<file path="config.mk">
export PLATFORM = ihp-sg13g2
export DESIGN_NAME = max_pool_layer
export DESIGN_NICKNAME = d
export VERILOG_FILES = /design/src/rtl/max_pool_layer.sv
export SDC_FILE = /design/constraint.sdc
export NUM_CORES = 1
export LEC_CHECK = 0
export BUFFER_PORTS_ARGS = -buffer_cell sg13g2_buf_2
export CAP_MARGIN = 20
export CORE_MARGIN = 24
export CORE_UTILIZATION = 39
export DETAILED_ROUTE_END_ITERATION = 10
export GPL_TIMING_DRIVEN = 0
export PLACE_DENSITY = 0.55
export SYNTH_ARGS = -nofsm -noshare
export SYNTH_HDL_FRONTEND = slang
export SYNTH_SLANG_ARGS = --single-unit
</file>
<file path="constraint.sdc">
create_clock -name clk -period 2.56 [get_ports clk]
set_clock_uncertainty 0.15 [all_clocks]
set_input_delay 0 -clock clk [delete_from_list [all_inputs] [get_ports clk]]
set_output_delay 0 -clock clk [all_outputs]
set_load 0.05 [all_outputs]
</file>
<file path="src/rtl/max_pool_layer.sv">
// 2x2 stride-2 signed max pooling over a raster pixel stream.
// One half-row line buffer carries horizontal maxima from even rows to odd rows.
module max_pool_layer #(
  parameter int D_WIDTH      = 8,
  parameter int CHANNELS     = 3,
  parameter int IMAGE_WIDTH  = 32,
  parameter int IMAGE_HEIGHT = 32
) (
  input  logic                          clk,
  input  logic                          rst_n,
  input  logic                          input_valid,
  input  logic [D_WIDTH*CHANNELS-1:0]   input_data,
  output logic                          output_valid,
  output logic [D_WIDTH*CHANNELS-1:0]   output_data,
  output logic                          frame_done
);

  localparam int PW       = D_WIDTH * CHANNELS;
  localparam int COL_W    = $clog2(IMAGE_WIDTH);
  localparam int ROW_W    = $clog2(IMAGE_HEIGHT);
  localparam int LB_DEPTH = IMAGE_WIDTH / 2;
  localparam int LB_AW    = (LB_DEPTH > 1) ? $clog2(LB_DEPTH) : 1;

  typedef enum logic {
    ROW_EVEN,
    ROW_ODD
  } state_t;

  state_t            state;
  state_t            next_state;
  logic [COL_W-1:0]  col;
  logic [ROW_W-1:0]  row;
  logic [PW-1:0]     hold;
  logic [PW-1:0]     line_buf [LB_DEPTH];

  logic              col_last;
  logic              row_last;
  logic [LB_AW-1:0]  lb_idx;
  logic [PW-1:0]     max_hold_in;
  logic [PW-1:0]     max_lb_in;

  logic              hold_from_pix;
  logic              hold_from_lb;
  logic              lb_write;
  logic              emit;
  logic              emit_last;

  // Channel-wise signed maximum of two packed pixels.
  function automatic logic [PW-1:0] pix_max(input logic [PW-1:0] a, input logic [PW-1:0] b);
    logic [PW-1:0] r;
    r = '0;
    for (int c = 0; c < CHANNELS; c++) begin
      if ($signed(a[c*D_WIDTH +: D_WIDTH]) > $signed(b[c*D_WIDTH +: D_WIDTH]))
        r[c*D_WIDTH +: D_WIDTH] = a[c*D_WIDTH +: D_WIDTH];
      else
        r[c*D_WIDTH +: D_WIDTH] = b[c*D_WIDTH +: D_WIDTH];
    end
    return r;
  endfunction

  assign col_last    = (col == COL_W'(IMAGE_WIDTH - 1));
  assign row_last    = (row == ROW_W'(IMAGE_HEIGHT - 1));
  assign lb_idx      = LB_AW'(col >> 1);
  assign max_hold_in = pix_max(hold, input_data);
  assign max_lb_in   = pix_max(line_buf[lb_idx], input_data);

  always_ff @(posedge clk or negedge rst_n) begin
    if (!rst_n) begin
      state <= ROW_EVEN;
    end else begin
      state <= next_state;
    end
  end

  // Row parity selects the datapath action; column parity picks left/right of a window.
  always_comb begin
    next_state    = state;
    hold_from_pix = 1'b0;
    hold_from_lb  = 1'b0;
    lb_write      = 1'b0;
    emit          = 1'b0;
    emit_last     = 1'b0;
    if (input_valid) begin
      if (state == ROW_EVEN) begin
        if (!col[0]) hold_from_pix = 1'b1;
        else         lb_write      = 1'b1;
      end else begin
        if (!col[0]) begin
          hold_from_lb = 1'b1;
        end else begin
          emit      = 1'b1;
          emit_last = col_last && row_last;
        end
      end
      if (col_last) begin
        next_state = (state == ROW_EVEN) ? ROW_ODD : ROW_EVEN;
      end
    end
  end

  always_ff @(posedge clk or negedge rst_n) begin
    if (!rst_n) begin
      col          <= '0;
      row          <= '0;
      hold         <= '0;
      output_valid <= 1'b0;
      frame_done   <= 1'b0;
      output_data  <= '0;
    end else begin
      output_valid <= emit;
      frame_done   <= emit_last;
      if (emit) begin
        output_data <= max_hold_in;
      end
      if (hold_from_pix) begin
        hold <= input_data;
      end else if (hold_from_lb) begin
        hold <= max_lb_in;
      end
      if (input_valid) begin
        if (col_last) begin
          col <= '0;
          row <= row_last ? '0 : row + 1'b1;
        end else begin
          col <= col + 1'b1;
        end
      end
    end
  end

  // Entries are always rewritten in an even row before the odd row reads them, so no reset.
  always_ff @(posedge clk) begin
    if (lb_write) begin
      line_buf[lb_idx] <= max_hold_in;
    end
  end

endmodule
</file>
<file path="ihp-sg13g2_excerpts/config.mk">
# From ihp-sg13g2/config.mk (excerpt)
# The design's config.mk overrides what is set with ?=.
export DONT_USE_CELLS += \
sg13g2_lgcp_1 \
sg13g2_sighold \
sg13g2_slgcp_1 \
sg13g2_dfrbp_2
export MIN_ROUTING_LAYER    ?= Metal2
export MAX_ROUTING_LAYER    ?= Metal5
</file>
<file path="ihp-sg13g2_excerpts/tech.lef">
# From ihp-sg13g2/lef/sg13g2_tech.lef (excerpt)
LAYER Metal2
  TYPE ROUTING ;
  DIRECTION VERTICAL ;
  PITCH 0.48 ;
  WIDTH 0.20 ;
END Metal2
LAYER Metal3
  TYPE ROUTING ;
  DIRECTION HORIZONTAL ;
  PITCH 0.42 ;
  WIDTH 0.20 ;
END Metal3
LAYER Metal4
  TYPE ROUTING ;
  DIRECTION VERTICAL ;
  PITCH 0.48 ;
  WIDTH 0.20 ;
END Metal4
LAYER Metal5
  TYPE ROUTING ;
  DIRECTION HORIZONTAL ;
  PITCH 0.42 ;
  WIDTH 0.20 ;
END Metal5
# From ihp-sg13g2/lef/sg13g2_stdcell.lef (excerpt)
SITE CoreSite
  CLASS CORE ;
  SIZE 0.48 BY 3.78 ;
END CoreSite
</file>
<file path="ihp-sg13g2_excerpts/setRC.tcl">
# From ihp-sg13g2/setRC.tcl (excerpt)
# kohm/um and pF/um, for estimates until the routed wires are extracted.
set_layer_rc -layer Metal2 -resistance 2.53519E-03 -capacitance 1.69121E-04
set_layer_rc -layer Metal3 -resistance 1.54329E-03 -capacitance 1.82832E-04
set_layer_rc -layer Metal4 -resistance 6.31424E-04 -capacitance 1.66454E-04
set_layer_rc -layer Metal5 -resistance 6.84051E-04 -capacitance 8.57431E-05
set_wire_rc -signal -resistance 2.07259E-03 -capacitance 1.73072E-04
set_wire_rc -clock -resistance 2.48603E-03 -capacitance 1.44812E-04
</file>
<file path="ihp-sg13g2_excerpts/cells.lib">
/* An excerpt, not the whole library; the values are those that the flow read. It holds, for a
   selection of cell families, the type with the most total area after synthesis (run 1). It also
   covers part of the worst setup path after layout (run 1). Delay tables are given for some arcs of
   that path. Of an arc's conditions, only those that set its delay on the path are kept. Other
   cells, attributes and tables are omitted. */
/* ihp-sg13g2/lib/sg13g2_stdcell_typ_1p20V_25C.lib */
library (sg13g2_stdcell_typ_1p20V_25C) {
  delay_model : table_lookup;
  capacitive_load_unit (1,pf);
  leakage_power_unit : "1pW";
  time_unit : "1ns";
  voltage_unit : "1V";
  input_threshold_pct_fall : 50;
  input_threshold_pct_rise : 50;
  nom_temperature : 25;
  nom_voltage : 1.2;
  output_threshold_pct_fall : 50;
  output_threshold_pct_rise : 50;
  slew_lower_threshold_pct_fall : 20;
  slew_lower_threshold_pct_rise : 20;
  slew_upper_threshold_pct_fall : 80;
  slew_upper_threshold_pct_rise : 80;
  operating_conditions (sg13g2_stdcell_typ_1p20V_25C) {
    process : 1;
    temperature : 25;
    voltage : 1.2;
  }
  lu_table_template (TIMING_DELAY_7x7ds1) {
    variable_1 : input_net_transition;
    variable_2 : total_output_net_capacitance;
  }
  cell (sg13g2_a221oi_1) {
    area : 14.5152;
    pin (Y) {
      direction : "output";
      function : "!((A1*A2)+(B1*B2)+C1)";
      timing () {
        related_pin : "C1";
        timing_sense : negative_unate;
        timing_type : combinational;
        when : "(A1 * !A2 * !B1 * !B2)";
        cell_fall (TIMING_DELAY_7x7ds1) {
          index_1 ("0.0186, 0.0966, 0.174, 0.3294, 0.6408, 1.263, 2.5074");
          index_2 ("0.001, 0.0234, 0.039, 0.0648, 0.108, 0.18, 0.3");
          values ( \
            "0.0250417, 0.0765425, 0.111231, 0.168607, 0.264601, 0.424722, 0.691077", \
            "0.0502378, 0.123184, 0.160641, 0.219034, 0.314951, 0.474842, 0.741939", \
            "0.0638506, 0.158274, 0.202122, 0.265591, 0.364105, 0.52417, 0.790593", \
            "0.0816278, 0.211206, 0.267067, 0.344019, 0.454403, 0.620753, 0.888089", \
            "0.104616, 0.288349, 0.364557, 0.465874, 0.603375, 0.796153, 1.08109", \
            "0.132301, 0.394925, 0.504156, 0.643312, 0.830175, 1.07615, 1.41618", \
            "0.161551, 0.52979, 0.689709, 0.893486, 1.15285, 1.49308, 1.93594" \
          );
        }
      }
    }
    pin (A1) {
      direction : "input";
      capacitance : 0.00296655;
      rise_capacitance : 0.00294125;
      fall_capacitance : 0.00299185;
    }
    pin (A2) {
      direction : "input";
      capacitance : 0.00300247;
      rise_capacitance : 0.00305076;
      fall_capacitance : 0.00295419;
    }
    pin (B1) {
      direction : "input";
      capacitance : 0.00292453;
      rise_capacitance : 0.00291621;
      fall_capacitance : 0.00293285;
    }
    pin (B2) {
      direction : "input";
      capacitance : 0.00302059;
      rise_capacitance : 0.00308525;
      fall_capacitance : 0.00295594;
    }
    pin (C1) {
      direction : "input";
      capacitance : 0.0028559;
      rise_capacitance : 0.00293337;
      fall_capacitance : 0.00277843;
    }
  }
  cell (sg13g2_dfrbpq_1) {
    area : 48.9888;
    cell_leakage_power : 510.516;
    pin (Q) {
      direction : "output";
      function : "IQ";
    }
    pin (CLK) {
      direction : "input";
      capacitance : 0.00276968;
      rise_capacitance : 0.00296935;
      fall_capacitance : 0.00253673;
    }
    pin (D) {
      direction : "input";
      capacitance : 0.00141962;
      rise_capacitance : 0.00140953;
      fall_capacitance : 0.00142972;
    }
    pin (RESET_B) {
      direction : "input";
      capacitance : 0.00508666;
      rise_capacitance : 0.00509659;
      fall_capacitance : 0.00507838;
    }
    ff (IQ,IQN) {
      clear : "RESET_B'";
      clocked_on : "CLK";
      next_state : "D";
    }
  }
  cell (sg13g2_mux4_1) {
    area : 38.1024;
    cell_leakage_power : 464.975;
    pin (X) {
      direction : "output";
      function : "(A0*(!S0*!S1))+(A1*(S0*!S1))+(A2*(!S0*S1))+(A3*(S0*S1))";
    }
    pin (A0) {
      direction : "input";
      capacitance : 0.0027824;
      rise_capacitance : 0.00282588;
      fall_capacitance : 0.00273892;
    }
    pin (A1) {
      direction : "input";
      capacitance : 0.00275974;
      rise_capacitance : 0.00280055;
      fall_capacitance : 0.00271894;
    }
    pin (A2) {
      direction : "input";
      capacitance : 0.00278105;
      rise_capacitance : 0.0028228;
      fall_capacitance : 0.0027393;
    }
    pin (A3) {
      direction : "input";
      capacitance : 0.00284281;
      rise_capacitance : 0.00288339;
      fall_capacitance : 0.00280222;
    }
    pin (S0) {
      direction : "input";
      capacitance : 0.00824878;
      rise_capacitance : 0.00983066;
      fall_capacitance : 0.0066669;
    }
    pin (S1) {
      direction : "input";
      capacitance : 0.00501805;
      rise_capacitance : 0.0050733;
      fall_capacitance : 0.0049628;
    }
  }
  cell (sg13g2_nand2_1) {
    area : 7.2576;
    cell_leakage_power : 81.2456;
    pin (Y) {
      direction : "output";
      function : "!(A*B)";
    }
    pin (A) {
      direction : "input";
      capacitance : 0.00288593;
      rise_capacitance : 0.00292764;
      fall_capacitance : 0.00284422;
    }
    pin (B) {
      direction : "input";
      capacitance : 0.00297812;
      rise_capacitance : 0.00309603;
      fall_capacitance : 0.0028602;
    }
  }
  cell (sg13g2_o21ai_1) {
    area : 9.072;
    cell_leakage_power : 126.64;
    pin (Y) {
      direction : "output";
      function : "!((A1+A2)*B1)";
      timing () {
        related_pin : "A1";
        timing_sense : negative_unate;
        timing_type : combinational;
        cell_fall (TIMING_DELAY_7x7ds1) {
          index_1 ("0.0186, 0.0966, 0.174, 0.3294, 0.6408, 1.263, 2.5074");
          index_2 ("0.001, 0.0234, 0.039, 0.0648, 0.108, 0.18, 0.3");
          values ( \
            "0.0463427, 0.141384, 0.206096, 0.312835, 0.491527, 0.788969, 1.28459", \
            "0.0732122, 0.176555, 0.241735, 0.348663, 0.527427, 0.824863, 1.32033", \
            "0.089886, 0.206298, 0.274053, 0.382101, 0.560917, 0.858647, 1.35448", \
            "0.11147, 0.254549, 0.329951, 0.444608, 0.626838, 0.925009, 1.42063", \
            "0.137592, 0.328458, 0.419869, 0.550991, 0.749079, 1.05726, 1.55546", \
            "0.166737, 0.433131, 0.552685, 0.716619, 0.949946, 1.29328, 1.81636", \
            "0.199399, 0.565233, 0.732938, 0.954609, 1.25187, 1.66783, 2.264" \
          );
        }
      }
    }
    pin (A1) {
      direction : "input";
      capacitance : 0.00337155;
      rise_capacitance : 0.00346418;
      fall_capacitance : 0.00327892;
    }
    pin (A2) {
      direction : "input";
      capacitance : 0.0033406;
      rise_capacitance : 0.00352754;
      fall_capacitance : 0.00315366;
    }
    pin (B1) {
      direction : "input";
      capacitance : 0.00320963;
      rise_capacitance : 0.00329962;
      fall_capacitance : 0.00311964;
    }
  }
}
</file>
# After elaboration in Yosys (flattened, before gate mapping)

Memory sizes are Yosys's and may differ from the RTL's.
Cells that the tools add are included.

Flip-flop bits (word level): 61
RAM bits: 384
Bits of input ports: 27
Output and inout bits: 26
Word-level logic and storage cells: 47
Memories: 1

Memories:

| memory   | words | width | rd ports | clocked after Yosys merged registers in | wr ports | RTL line | RTL |
|---|---|---|---|---|---|---|---|
| line_buf | 16    | 24    | 1        | 0                                       | 1        | 34       | `logic [PW-1:0] line_buf [LB_DEPTH];` |

$add $sub $neg: 2
$lt $le $gt $ge: 6
Equality and inequality tests: 2
Mux-type cells: 26
Reduce and logical (&&, ||, !) cells: 3

Operators by type and width:

| cell                                                          | count |
|---|---|
| 8-bit greater-than comparator                                 | 6 |
| 24-bit two-way mux                                            | 2 |
| 8-bit two-way mux                                             | 6 |
| 1-bit two-way mux                                             | 16 |
| 5-bit by 1-bit adder with 5-bit output, second input constant | 2 |
| 5-bit == test, second input constant                          | 2 |
| 5-bit two-way mux                                             | 2 |
| 2-bit AND reduction                                           | 1 |
| 2-bit nonzero test                                            | 1 |
| 1-bit logical AND                                             | 1 |

# Logic depth before layout (Yosys ltp)

Gate-level depths: netlist (run 1).

Word-level depth: 5
Depth in mapped cells: 15
Gate-level depth less buffers: 10

# Worst setup path after synthesis (run 1)

Ideal clock, no wire load.

Path type: register -> register
Start: register col[1]
End: register hold[0]
Library setup time: 138 ps
Arrival: 1685 ps
Required time: 2272 ps
Slack: 586 ps
Cell stages (with the launch flop): 13
Path buffers: 4
Period minus slack after synthesis: 1974 ps
Path through: dfrbpq_1 -> buf_16 -> buf_16 -> buf_8 -> buf_8 -> mux4_1 -> mux4_1 -> o21ai_1 -> a221oi_1 -> nor3_1 -> or2_1 -> a21oi_2 -> a221oi_1

Longest elaborated chain between the ends: 5

Ends and longest elaborated chain:

| element                       | RTL line | RTL |
|---|---|---|
| from (decl)                   | 31       | `logic [COL_W-1:0] col;` |
| from (signal assigned)        | 125      | `col <= col + 1'b1;` |
| memory read 16 x 24 bit (*)   | --       |  |
| 8-bit greater-than comparator | 53       | `if ($signed(a[c*D_WIDTH +: D_WIDTH]) > $signed(b[c*D_WIDTH +: D_WIDTH]))` |
| 8-bit two-way mux (*)         | 53       |  |
| 24-bit two-way mux (*)        | 117      | `end else if (hold_from_lb) begin` |
| 24-bit two-way mux (*)        | 115      | `if (hold_from_pix) begin` |
| to (signal assigned)          | 116      | `hold <= input_data;` |
| to (signal assigned)          | 118      | `hold <= max_lb_in;` |
| to (decl)                     | 33       | `logic [PW-1:0] hold;` |

Mark *: on every way between the ends. The rest lies on a longest branch, timed or not. The select of a mux whose other input is x is not followed.
A chain may end at the register's enable or synchronous reset.

# Worst setup path in the final report (run 1)

Start: register col[1]
End: register hold[17]

The elaborated chain is that of the path after synthesis.

# The excerpt's cells in the synthesized netlist (run 1)

Cells by type:

| cell type                     | count | area (um^2) |
|---|---|---|
| dfrbpq_1                      | 445   | 21800.0 |
| o21ai_1                       | 460   | 4173.1 |
| mux4_1                        | 109   | 4153.2 |
| nand2_1                       | 494   | 3585.3 |
| a221oi_1                      | 28    | 406.4 |
| types not in the excerpt (33) | 566   | 5814.8 |
| all cells                     | 2102  | 39932.8 |

# Worst setup path after layout (run 1), arc by arc

Loads are pin plus wire capacitance. Wire resistance can move a delay away from a plain table lookup.

Path type: register -> register
Launch clock arrival: 0.2898 ns

Arc by arc:

| cell type | timing arc | transitions  | input wire delay (ns) | input transition (ns) | load capacitance (pF) | cell delay (ns) | output arrival (ns) |
|---|---|---|---|---|---|---|---|
| dfrbpq_2  | CLK to Q   | rise to rise | 0.0000                | 0.0256                | 0.0246                | 0.2077          | 0.4975 |
| buf_16    | A to X     | rise to rise | 0.0004                | 0.0616                | 0.0988                | 0.0947          | 0.5926 |
| buf_16    | A to X     | rise to rise | 0.0050                | 0.0394                | 0.0270                | 0.0711          | 0.6687 |
| buf_2     | A to X     | rise to rise | 0.0004                | 0.0215                | 0.0519                | 0.1336          | 0.8026 |
| mux4_1    | S0 to X    | rise to fall | 0.0023                | 0.1125                | 0.0039                | 0.2499          | 1.0548 |
| mux4_1    | A3 to X    | fall to fall | 0.0000                | 0.0408                | 0.0345                | 0.2890          | 1.3438 |
| nor2_2    | B to Y     | fall to rise | 0.0015                | 0.1314                | 0.0246                | 0.1494          | 1.4947 |
| o21ai_1   | A1 to Y    | rise to fall | 0.0006                | 0.1281                | 0.0048                | 0.0982          | 1.5935 |
| a221oi_1  | B2 to Y    | fall to rise | 0.0000                | 0.0577                | 0.0072                | 0.1770          | 1.7706 |
| a221oi_1  | C1 to Y    | rise to fall | 0.0001                | 0.1576                | 0.0048                | 0.0762          | 1.8469 |
| nor2_1    | B to Y     | fall to rise | 0.0000                | 0.0759                | 0.0137                | 0.1325          | 1.9794 |
| a21oi_1   | B1 to Y    | rise to fall | 0.0002                | 0.1330                | 0.0042                | 0.0620          | 2.0416 |
| or2_1     | A to X     | fall to fall | 0.0000                | 0.0508                | 0.0033                | 0.1115          | 2.1532 |
| buf_2     | A to X     | fall to fall | 0.0000                | 0.0288                | 0.0300                | 0.1044          | 2.2576 |
| a221oi_1  | A2 to Y    | fall to rise | 0.0007                | 0.0579                | 0.0055                | 0.1738          | 2.4320 |

Arrival: 2.4321 ns
Required time: 2.5534 ns
Slack: 0.1213 ns

==> metrics.cfg, run 1 <==
[status]
outcome=finished, final reports clean

[route]
postRouteWirelength_mm=109
firstDrtPassIters=5
via_count=18000
wl_per_cell_um=38.3
drt_iter0_drc=1203
route.detailed.drc=0
vias_per_cell=6.32
ant_nets=0

[critical_path]
arrival_ps=2430
crit_buf_inv=4
cp.required_ps=2550
cp_cell_sequence=buf_16, buf_16, buf_2, mux4_1, mux4_1, nor2_2, o21ai_1, a221oi_1, a221oi_1, nor2_1, a21oi_1, or2_1, buf_2, a221oi_1
cp_slowest_stage_delay_ps=290
crit_path_top_delay_cell=mux4_1
crit_fanout=8
critPathKind=flip-flop to flip-flop
crit_family=compound AO/OA/AOI/OAI gates
crit_path_end_kind=flip-flop
crit_top_cell=a221oi_1
crit_path_start_kind=flip-flop

[layout]
layout.nets=2869
n_antenna_cell=0
fin_cells=2841
layout_common_cells=nand2_1 (488), o21ai_1 (460), dfrbpq_1 (444), tiehi (384), buf_1 (244)
final_common_cell=nand2_1
drive_above_1_share=0.121
area_delta_synth_final_pct=24.1

[die]
die_h_um=368
io_pins=53
coreArea_sq_mm=0.102
tap_cells=0
die_x_um=368
start_util=0.393
die_area_sq_mm=0.135
rows=84

[clock_tree]
clockRootBuffer=buf_16
cts-buffers-inserted=65
cts_tree=built
clkLatencyLatePin_ps=300
cts.reportedPaths.clkPinSlew_ps=30
clock_sinks=445
htreeDepth=3
clock_path_buffers=3

[timing]
timing.final.crit_share=0.953
fin_crit_ps=2440
fin_setup_tns_ps=0
rsz0062_at_grt=false
fanout_violations=0
slew_headroom=0.874
drv_slew=0
finalSetupViolCount=0
fmax_mhz=410
finalHoldViolCount=0
worst_pin_slew_ps=315

[logic_synthesis]
synth_compound_area_frac=0.130
synth_mux_area_frac=0.116
ys.flop_type=dfrbpq_1
synth.distinct_cells=38
ys_warn_count=1
ys_ff_latch=445
synth_comb_area_leader=simple AND/OR/NAND/NOR gates
synth_area_per_cell_sq_um=19.0
syn_area_sq_mm=0.0399
seq_area_frac_synth=0.546
syn_inst=2102
synth_xor_area_frac=0.00400
synth-simple-area-share=0.136

[power_and_ir_drop]
ir_worst_vdd_uv=26000
power_density_mw_per_mm2=613
power_leakage_nw=3580

[worst_hold_path]
hold_class=primary input to flip-flop

[place]
portBuffers=35
post-dp-hpwl_mm=86.7
placed_cells=2687
gp_congestion=0.472

[grt]
grt_usage=0.102
grt_antenna_before_repair=1
grt.overflow.total=0
grt_max_degree=9
grt_first_pass_wirelength_mm=153
grt_pass1_vias=18200

[job]
cap_violations=0

## kinds of logic (layout without fill, tap and decap cells)
kind of cell | after synthesis | after routing
other | 1 | 384
buffers and inverters | 271 | 627
AOI/OAI and AO/OA | 549 | 549
muxes | 135 | 135
DFF | 445 | 445
and+or+nand+nor | 690 | 690
xor gates and xnor gates | 11 | 11
## state kept, by name (all words and copies together) (netlist names)
name,flops
frame_done,1
hold,24
state,1
output_data,24
row,5
line_buf,384
col,5
output_valid,1
## routing by layer
| metal | share of wire | up-vias | wire [um] | GRT usage |
|---|---|---|---|---|
| Metal4 | 0.048 | 6 | 5220 | 0.00683 |
| Metal5 | 0.00028 | - | 30 | 0 |
| Metal3 | 0.46 | 537 | 49900 | 0.169 |
| Metal2 | 0.49 | 8571 | 53600 | 0.239 |
| Metal1 | - | 8837 | - | - |
## through the flow
step / util / power, W / area (sq um) / worst slack [ps] / hold WS [ps]
finish: 0.488 / 0.0303 / 49500 / 121 / 108
global route: 0.488 / 0.0316 / 49500 / 1.49 / 61.1
CTS: 0.482 / 0.0301 / 48900 / 0.532 / 59.1
detailed placement: 0.436 / 0.0236 / 44200 / -2810 / 38.2
global placement: 0.424 / 0.0228 / 43000 / 1.52 / 31.8
floorplan: - / 0.0202 / 42700 / 586 / -76.8
## worst reg2reg max path: cells and delay by family (launching register included)
kind,cells,stage delay [ps]
AOI/OAI and AO/OA,5,590
buffers and inverters,4,410
DFF,1,210
muxes,2,540
and+or+nand+nor,3,390
## cells in the mapped netlist, types with 5 or more instances
library cell / count / share of area
or2_1: 7 / 0.0016
inv_2: 5 / 0.00091
xnor2_1: 8 / 0.0029
a21oi_2: 5 / 0.0018
inv_1: 39 / 0.0053
nand4_1: 12 / 0.0033
nor3_1: 15 / 0.0034
a22oi_1: 10 / 0.0027
nor2b_1: 13 / 0.0030
buf_1: 107 / 0.019
mux2_1: 25 / 0.011
dfrbpq_1: 445 / 0.55
a221oi_1: 28 / 0.010
a21oi_1: 40 / 0.0091
nand2_1: 494 / 0.090
o21ai_1: 460 / 0.10
or4_1: 6 / 0.0022
nand3b_1: 14 / 0.0045
mux4_1: 109 / 0.10
a21o_1: 6 / 0.0019
buf_4: 41 / 0.015
buf_2: 59 / 0.013
nand3_1: 20 / 0.0045
and2_1: 17 / 0.0039
nand2b_1: 36 / 0.0082
nor4_1: 7 / 0.0019
buf_8: 17 / 0.010
nor2_1: 40 / 0.0073
## layout make-up
cell class                      count  area, sq um
Fill cell                        5703        52000
Sequential cell                   445        21800
Multi-Input combinational cell   1385        15500
Timing Repair Buffer              292         3520
Clock buffer                       66         2970
Tie cell                          384         2790
Buffer                            225         2700
Inverter                           44          254
## power by group
group | total, W | switching (W) | internal [W]
clock network | 0.00579 | 0.00207 | 0.00372
logic | 0.0108 | 0.00560 | 0.00517
registers | 0.0138 | 0.000856 | 0.0129
total | 0.0303 | 0.00852 | 0.0218
## repair_timing
item,4_1_cts,5_1_grt
gates resized for setup,156,49
setup endpoints to repair,418,282
setup buffers,32,35
pin swaps,15,16
cloned,0,0
hold endpoints to repair,73,0
hold buffers,26,0
## final timing paths
kind | end | slack [ps] | cells after the start | start
hold / removal | col[0] | 110 | 3 | input_valid
max in group asynchronous | hold[18] | 1140 | 6 | rst_n
setup / recovery | hold[17] | 120 | 14 | col[1]
min in group asynchronous | col[3] | 360 | 3 | rst_n
setup reg to reg | hold[17] | 120 | 14 | col[1]
hold reg to reg | row[3] | 130 | 1 | row[3]
Power figures use the tool's default switching activity.
==> run 2: changes to the inputs <==
--- a/config.mk
+++ b/config.mk
@@ -7,11 +7,13 @@
 export LEC_CHECK = 0
 export BUFFER_PORTS_ARGS = -buffer_cell sg13g2_buf_2
 export CAP_MARGIN = 20
-export CORE_MARGIN = 24
+export CORE_MARGIN = 20
 export CORE_UTILIZATION = 39
+export CTS_BUF_LIST = sg13g2_buf_2 sg13g2_buf_4 sg13g2_buf_8
 export DETAILED_ROUTE_END_ITERATION = 10
 export GPL_TIMING_DRIVEN = 0
 export PLACE_DENSITY = 0.55
+export SLEW_MARGIN = 20
 export SYNTH_ARGS = -nofsm -noshare
 export SYNTH_HDL_FRONTEND = slang
 export SYNTH_SLANG_ARGS = --single-unit
==> run 2 against run 1 <==
  * First-iteration DRC count shrank 12%
  * Worst setup slack lost 41 ps
  * Sequential power is essentially flat
  * Critical path depth grew 4
  * Clock power shrank 37%
  * Core utilization shrank 0.93 points
  * Combinational power is essentially flat
  * Non-clock buffer count shrank 5
  * Flip-flop and latch count is the same
==> metrics.cfg, run 2 (synthesis results as in run 1) <==
[power_and_ir_drop]
power_leakage_nw=3530  ; was 3580 nW
p_sw_w=0.00819  ; was 0.00852 W
p_sw_frac=0.291  ; was 0.281
power_density_mw_per_mm2=586  ; was 613 mW/mm^2
ir_worst_vdd_uv=20500  ; was 26,000 uV
seq_power_share=0.488  ; was 0.454
finalPower_w=0.0281  ; was 0.0303 W
cell_internal_pwr_w=0.0199  ; was 0.0218 W
power_frac_comb=0.382  ; was 0.355
clkPwrFrac=0.130  ; was 0.191

[die]
rows=83  ; was 84
start_util=0.398  ; was 0.393
coreArea_sq_mm=0.100  ; was 0.102 sq mm
die_area_sq_mm=0.130  ; was 0.135 sq mm
io_pins=53  ; unchanged
die_x_um=360  ; was 368 um
die_h_um=360  ; was 368 um
tap_cells=0  ; unchanged

[grt]
grt_pass1_vias=18000  ; was 18,200
grt_usage=0.107  ; was 0.102
grt_max_degree=9  ; unchanged
grt.overflow.total=0  ; unchanged
grt_antenna_before_repair=0  ; was 1
grt_first_pass_wirelength_mm=151  ; was 153 mm

[layout]
top_regs=line_buf: 384 flops, hold: 24 flops, output_data: 24 flops  ; unchanged
layout_common_cells=nand2_1 (486), o21ai_1 (460), dfrbpq_1 (444), tiehi (384), buf_1 (243)  ; was nand2_1 (488), o21ai_1 (460), dfrbpq_1 (444), tiehi (384), buf_1 (244)
regArea_sq_mm=0.0218  ; unchanged
multiInputGateArea_sq_mm=0.0155  ; about the same
largest_register_ffs=384  ; unchanged
area_delta_synth_final_pct=20.3  ; was 24.1%
largest_register=line_buf  ; unchanged
fillers=5833  ; was 5,703
fin_util=0.479  ; was 0.488
drive_above_1_share=0.122  ; was 0.121
layout.nets=2864  ; was 2,869
final_common_cell=nand2_1  ; unchanged
n_antenna_cell=0  ; unchanged

[critical_path]
crit_path_start_kind=flip-flop  ; unchanged
cp_cell_sequence=buf_8, buf_16, buf_16, buf_16, buf_16, buf_16, buf_16, buf_16, mux4_1, mux4_1, buf_1, o21ai_1, buf_2, nand2_2, buf_8, mux2_1, a21oi_1, a221oi_1  ; was buf_16, buf_16, buf_2, mux4_1, mux4_1, nor2_2, o21ai_1, a221oi_1, a221oi_1, nor2_1, a21oi_1, or2_1, buf_2, a221oi_1
crit_fanout=8  ; unchanged
critPathKind=flip-flop to flip-flop  ; unchanged
crit_path_end_kind=flip-flop  ; unchanged
arrival_ps=2530  ; was 2430 ps
r2r_start=col[2]  ; was col[1]
crit_family=buffers and inverters  ; was compound AO/OA/AOI/OAI gates
r2r-end=hold[2]  ; was hold[17]
worst-r2r-cell-count=18  ; was 14
crit_path_top_delay_cell=mux4_1  ; unchanged
cp.required_ps=2610  ; was 2550 ps
crit_top_cell=buf_16  ; was a221oi_1
regToRegSetupSlack_ps=80  ; was 120 ps
crit_buf_inv=11  ; was 4
crit_cells=18  ; was 14
cp_slowest_stage_delay_ps=310  ; was 290 ps

[timing]
finalSetupViolCount=0  ; unchanged
finalHoldViolCount=0  ; unchanged
fin_crit_ps=2480  ; was 2440 ps
fmax_mhz=403  ; was 410 MHz
slew_headroom=0.857  ; was 0.874
drv_slew=0  ; unchanged
timing.final.crit_share=0.969  ; was 0.953
worst_pin_slew_ps=360  ; was 315 ps
fanout_violations=0  ; unchanged

[route]
drt_iter0_drc=1061  ; was 1,203
wl_metal2_mm=53.4  ; was 53.6 mm
postRouteWirelength_mm=107  ; was 109 mm
firstDrtPassIters=5  ; unchanged
wl_per_cell_um=37.8  ; was 38.3 um
vias_per_cell=6.33  ; was 6.32
route.detailed.drc=0  ; unchanged
wl_metal3_mm=49.3  ; was 49.9 mm
via_count=18000  ; about the same
wl_metal4_mm=4.32  ; was 5.22 mm
ant_nets=0  ; unchanged

[clock_tree]
clockRootBuffer=buf_8  ; was buf_16
clock_path_buffers=3  ; unchanged
htreeDepth=3  ; unchanged
cts-buffers-inserted=65  ; unchanged
clkLatencyLatePin_ps=340  ; was 300 ps
clock_sinks=445  ; unchanged
cts.reportedPaths.clkPinSlew_ps=40  ; was 30 ps
cts_tree=built  ; unchanged

[worst_hold_path]
hold_class=primary input to asynchronous set/reset pin  ; was primary input to flip-flop

[place]
portBuffers=35  ; unchanged
post-dp-hpwl_mm=86.1  ; was 86.7 mm
gp_congestion=0.479  ; was 0.472

[status]
outcome=finished, final reports clean  ; unchanged

[job]
cap_violations=0  ; unchanged

run 2: changes by cell type in the layout (fill, tap and decap cells not counted), sizes merged:
cell and change:
dlygate4sd3 -1, buf -4
run 2: power by group through the flow:
stage / registers, W / logic (W) / clock network, W
4_1_cts: 0.0137 / 0.0105 / 0.00368
3_5_place_dp: 0.0138 / 0.00976 / 0
3_3_place_gp: 0.0138 / 0.00902 / 0
5_1_grt: 0.0139 / 0.0115 / 0.00392
2_1_floorplan: 0.0138 / 0.00636 / 0
6_report: 0.0137 / 0.0107 / 0.00366
run 2: metal layers:
layer | part of all wire | global-route usage | vias to the layer above
Metal5 | 0.0018 | 0.000345 | -
Metal4 | 0.040 | 0.00304 | 12
Metal3 | 0.46 | 0.178 | 515
Metal2 | 0.50 | 0.252 | 8597
Metal1 | - | - | 8834
run 2: layout make-up:
type	count	share of cell area
flip-flops and latches	445	0.454
multi-input cells	1385	0.323
repair buffers	289	0.0721
tie cells	384	0.0580
plain buffers	223	0.0554
clock buffers	66	0.0324
inverters	44	0.00521
run 2: repair_timing:
item                                    in CTS  in global routing
gates resized for setup                    176                 34
setup buffers                               39                 25
pin swaps                                   19                 23
hold buffers                                25                  0
hold endpoints to repair                    95                  0
endpoints found under the setup margin     418                276
run 2: worst max path at each step:
stage	endpoint	from	slack, ps
global route	hold[2]	col[2]	-30
global placement	hold[2]	col[2]	10
floorplan	hold[0]	col[1]	590
CTS	line_buf[2][15]	col[1]	3
finish	hold[2]	col[2]	80
detailed placement	line_buf[7][9]	col[1]	-2780
run 2: through the flow:
stage | cells | setup TNS, ps | setup slack (ps) | hold WS (ps) | cell area [sq um]
final | 2836 | 0 | 80.0 | 60.7 | 48000
after global routing | 2836 | -123 | -29.2 | 8.34 | 48000
after CTS | 2814 | 0 | 2.54 | 16.0 | 47600
after detailed placement | 2687 | -975060 | -2780 | 32.9 | 44200
after global placement | 2520 | 0 | 11.8 | 29.3 | 43000
after floorplan | 2485 | 0 | 586 | -76.8 | 42700
==> run 3: changes to the inputs <==
--- a/config.mk
+++ b/config.mk
@@ -13,6 +13,7 @@
 export DETAILED_ROUTE_END_ITERATION = 10
 export GPL_TIMING_DRIVEN = 0
 export PLACE_DENSITY = 0.55
+export SETUP_SLACK_MARGIN = 0.15
 export SLEW_MARGIN = 20
 export SYNTH_ARGS = -nofsm -noshare
 export SYNTH_HDL_FRONTEND = slang
==> run 3 against run 2 <==
  * Final area up 3.9%
  * Critical path type unchanged
  * Non-clock buffer count up 86
  * Sequential power about the same
==> metrics.cfg, run 3 (synthesis results as in run 1) <==
[layout]
fin_util=0.497  ; was 0.479
layout.nets=2950  ; was 2,864
final_common_cell=nand2_1  ; unchanged
top_regs=line_buf: 384 flops, hold: 24 flops, output_data: 24 flops  ; unchanged
n_antenna_cell=0  ; unchanged
layout_common_cells=nand2_1 (478), o21ai_1 (460), dfrbpq_1 (444), tiehi (384), buf_1 (261)  ; was nand2_1 (486), o21ai_1 (460), dfrbpq_1 (444), tiehi (384), buf_1 (243)
largest_register=line_buf  ; unchanged
drive_above_1_share=0.149  ; was 0.122
fillers=5711  ; was 5,833
area_delta_synth_final_pct=24.9  ; was 20.3%
largest_register_ffs=384  ; unchanged

[critical_path]
worst-r2r-cell-count=19  ; was 18
cp_cell_sequence=buf_8, buf_16, buf_16, buf_16, buf_16, buf_16, buf_16, buf_16, buf_16, buf_8, mux4_1, mux4_1, o21ai_1, nand2_1, nand3_1, buf_4, buf_1, nand2b_1, nand4_1  ; was buf_8, buf_16, buf_16, buf_16, buf_16, buf_16, buf_16, buf_16, mux4_1, mux4_1, buf_1, o21ai_1, buf_2, nand2_2, buf_8, mux2_1, a21oi_1, a221oi_1
arrival_ps=2510  ; was 2530 ps
cp.required_ps=2600  ; was 2610 ps
crit_path_start_kind=flip-flop  ; unchanged
regToRegSetupSlack_ps=100  ; was 80 ps
crit_fanout=8  ; unchanged
r2r_start=col[2]  ; unchanged
r2r-end=hold[10]  ; was hold[2]
critPathKind=flip-flop to flip-flop  ; unchanged
crit_top_cell=buf_16  ; unchanged
crit_path_top_delay_cell=mux4_1  ; unchanged
cp_slowest_stage_delay_ps=320  ; was 310 ps
crit_path_end_kind=flip-flop  ; unchanged

[timing]
fmax_mhz=406  ; was 403 MHz
fin_setup_tns_ps=0  ; unchanged
finalHoldViolCount=0  ; unchanged
drv_slew=0  ; unchanged
finalSetupViolCount=0  ; unchanged
timing.final.crit_share=0.962  ; was 0.969
rsz0062_at_grt=true
fin_crit_ps=2460  ; was 2480 ps
slew_headroom=0.859  ; was 0.857
worst_pin_slew_ps=353  ; was 360 ps
fin_ws_ps=96.9  ; was 80.0 ps
fanout_violations=0  ; unchanged

[clock_tree]
cts_tree=built  ; unchanged
cts-buffers-inserted=65  ; unchanged
clkLatencyLatePin_ps=340  ; about the same
cts.reportedPaths.clkPinSlew_ps=40  ; about the same
clockRootBuffer=buf_8  ; unchanged
clock_sinks=445  ; unchanged
clock_path_buffers=3  ; unchanged
htreeDepth=3  ; unchanged

[power_and_ir_drop]
power_leakage_nw=3460  ; was 3530 nW
power_density_mw_per_mm2=581  ; was 586 mW/mm^2
ir_worst_vdd_uv=18700  ; was 20,500 uV

[place]
post-dp-hpwl_mm=86.1  ; unchanged
gp_congestion=0.479  ; unchanged
preCtsSetupSlack_ps=-2780  ; unchanged
portBuffers=35  ; unchanged

[grt]
grt.busiest_layer=Metal2  ; unchanged
grt_usage=0.109  ; was 0.107
use_metal3=0.181  ; was 0.178
grt.overflow.total=0  ; unchanged
gr-usage-metal2=0.256  ; was 0.252
grt_pass1_vias=18300  ; was 18,000
grt_use_metal4=0.00543  ; was 0.00304
grt_max_degree=9  ; unchanged
grt_antenna_before_repair=0  ; unchanged
grt_first_pass_wirelength_mm=154  ; was 151 mm

[die]
die_h_um=360  ; unchanged
coreArea_sq_mm=0.100  ; unchanged
io_pins=53  ; unchanged
tap_cells=0  ; unchanged
die_area_sq_mm=0.130  ; unchanged
start_util=0.398  ; unchanged
die_x_um=360  ; unchanged
rows=83  ; unchanged

[route]
vias_per_cell=6.30  ; was 6.33
postRouteWirelength_mm=110  ; was 107 mm
route.detailed.drc=0  ; unchanged
drt_iter0_drc=1147  ; was 1,061
wl_per_cell_um=37.6  ; was 37.8 um
firstDrtPassIters=5  ; unchanged
via_count=18400  ; was 18,000
ant_nets=0  ; unchanged

[status]
outcome=finished, final reports clean  ; unchanged

[worst_hold_path]
hold_class=primary input to asynchronous set/reset pin  ; unchanged

[job]
cap_violations=0  ; unchanged

[run 3: worst max-delay path by stage]
stage | startpoint | slack [ps] | end | depth (start not counted)
global route | col[1] | -40 | hold[3] | 18
CTS | col[1] | 70 | hold[2] | 18
global placement | col[2] | 10 | hold[2] | 12
floorplan | col[1] | 590 | hold[0] | 12
detailed placement | col[1] | -2780 | line_buf[7][9] | 19
finish | col[2] | 100 | hold[10] | 19
[run 3: area by class of cell]
class	count	area (sq um)	share of cell area
flip-flops and latches	445	21800	0.437
multi-input cells	1385	15600	0.313
repair buffers	371	4710	0.0945
plain buffers	227	3140	0.0630
tie cells	384	2790	0.0559
clock buffers	66	1560	0.0312
inverters	44	252	0.00506
[run 3: per-stage QoR]
step                      power, W  hold WS [ps]  cells  instance area (sq um)
after floorplan             0.0202         -76.8   2485                  42700
after global placement      0.0228          29.3   2520                  43000
after detailed placement    0.0236          32.9   2687                  44200
after CTS                   0.0285          16.0   2876                  48800
after global routing        0.0301          8.34   2922                  49900
final                       0.0290          55.7   2922                  49900
[run 3: worst max-delay path, delay by kind of cell (launching register included)]
family          cells  cell delay [ps]
mux                 2              510
simple gates        4              330
compound gates      1              170
buf+inv            12              950
flops               1              180
[run 3: metal layers]
layer	vias to the layer above	wire length (um)
Metal5	-	114
Metal4	6	5190
Metal3	540	50200
Metal2	8847	54300
Metal1	9026	-
[run 3: repair_timing]
action | CTS | global route
resized for setup | 237 | 119
setup buffers | 98 | 46
setup endpoints to repair | 419 | 240
hold buffers | 25 | 0
pin swaps | 40 | 36
endpoints found under the hold margin | 90 | 0
[run 3: power breakdown]
group	switching [W]	internal, W	total (W)
logic	0.00584	0.00571	0.0115
clock network	0.00178	0.00190	0.00368
registers	0.000845	0.0129	0.0137
total	0.00846	0.0205	0.0290
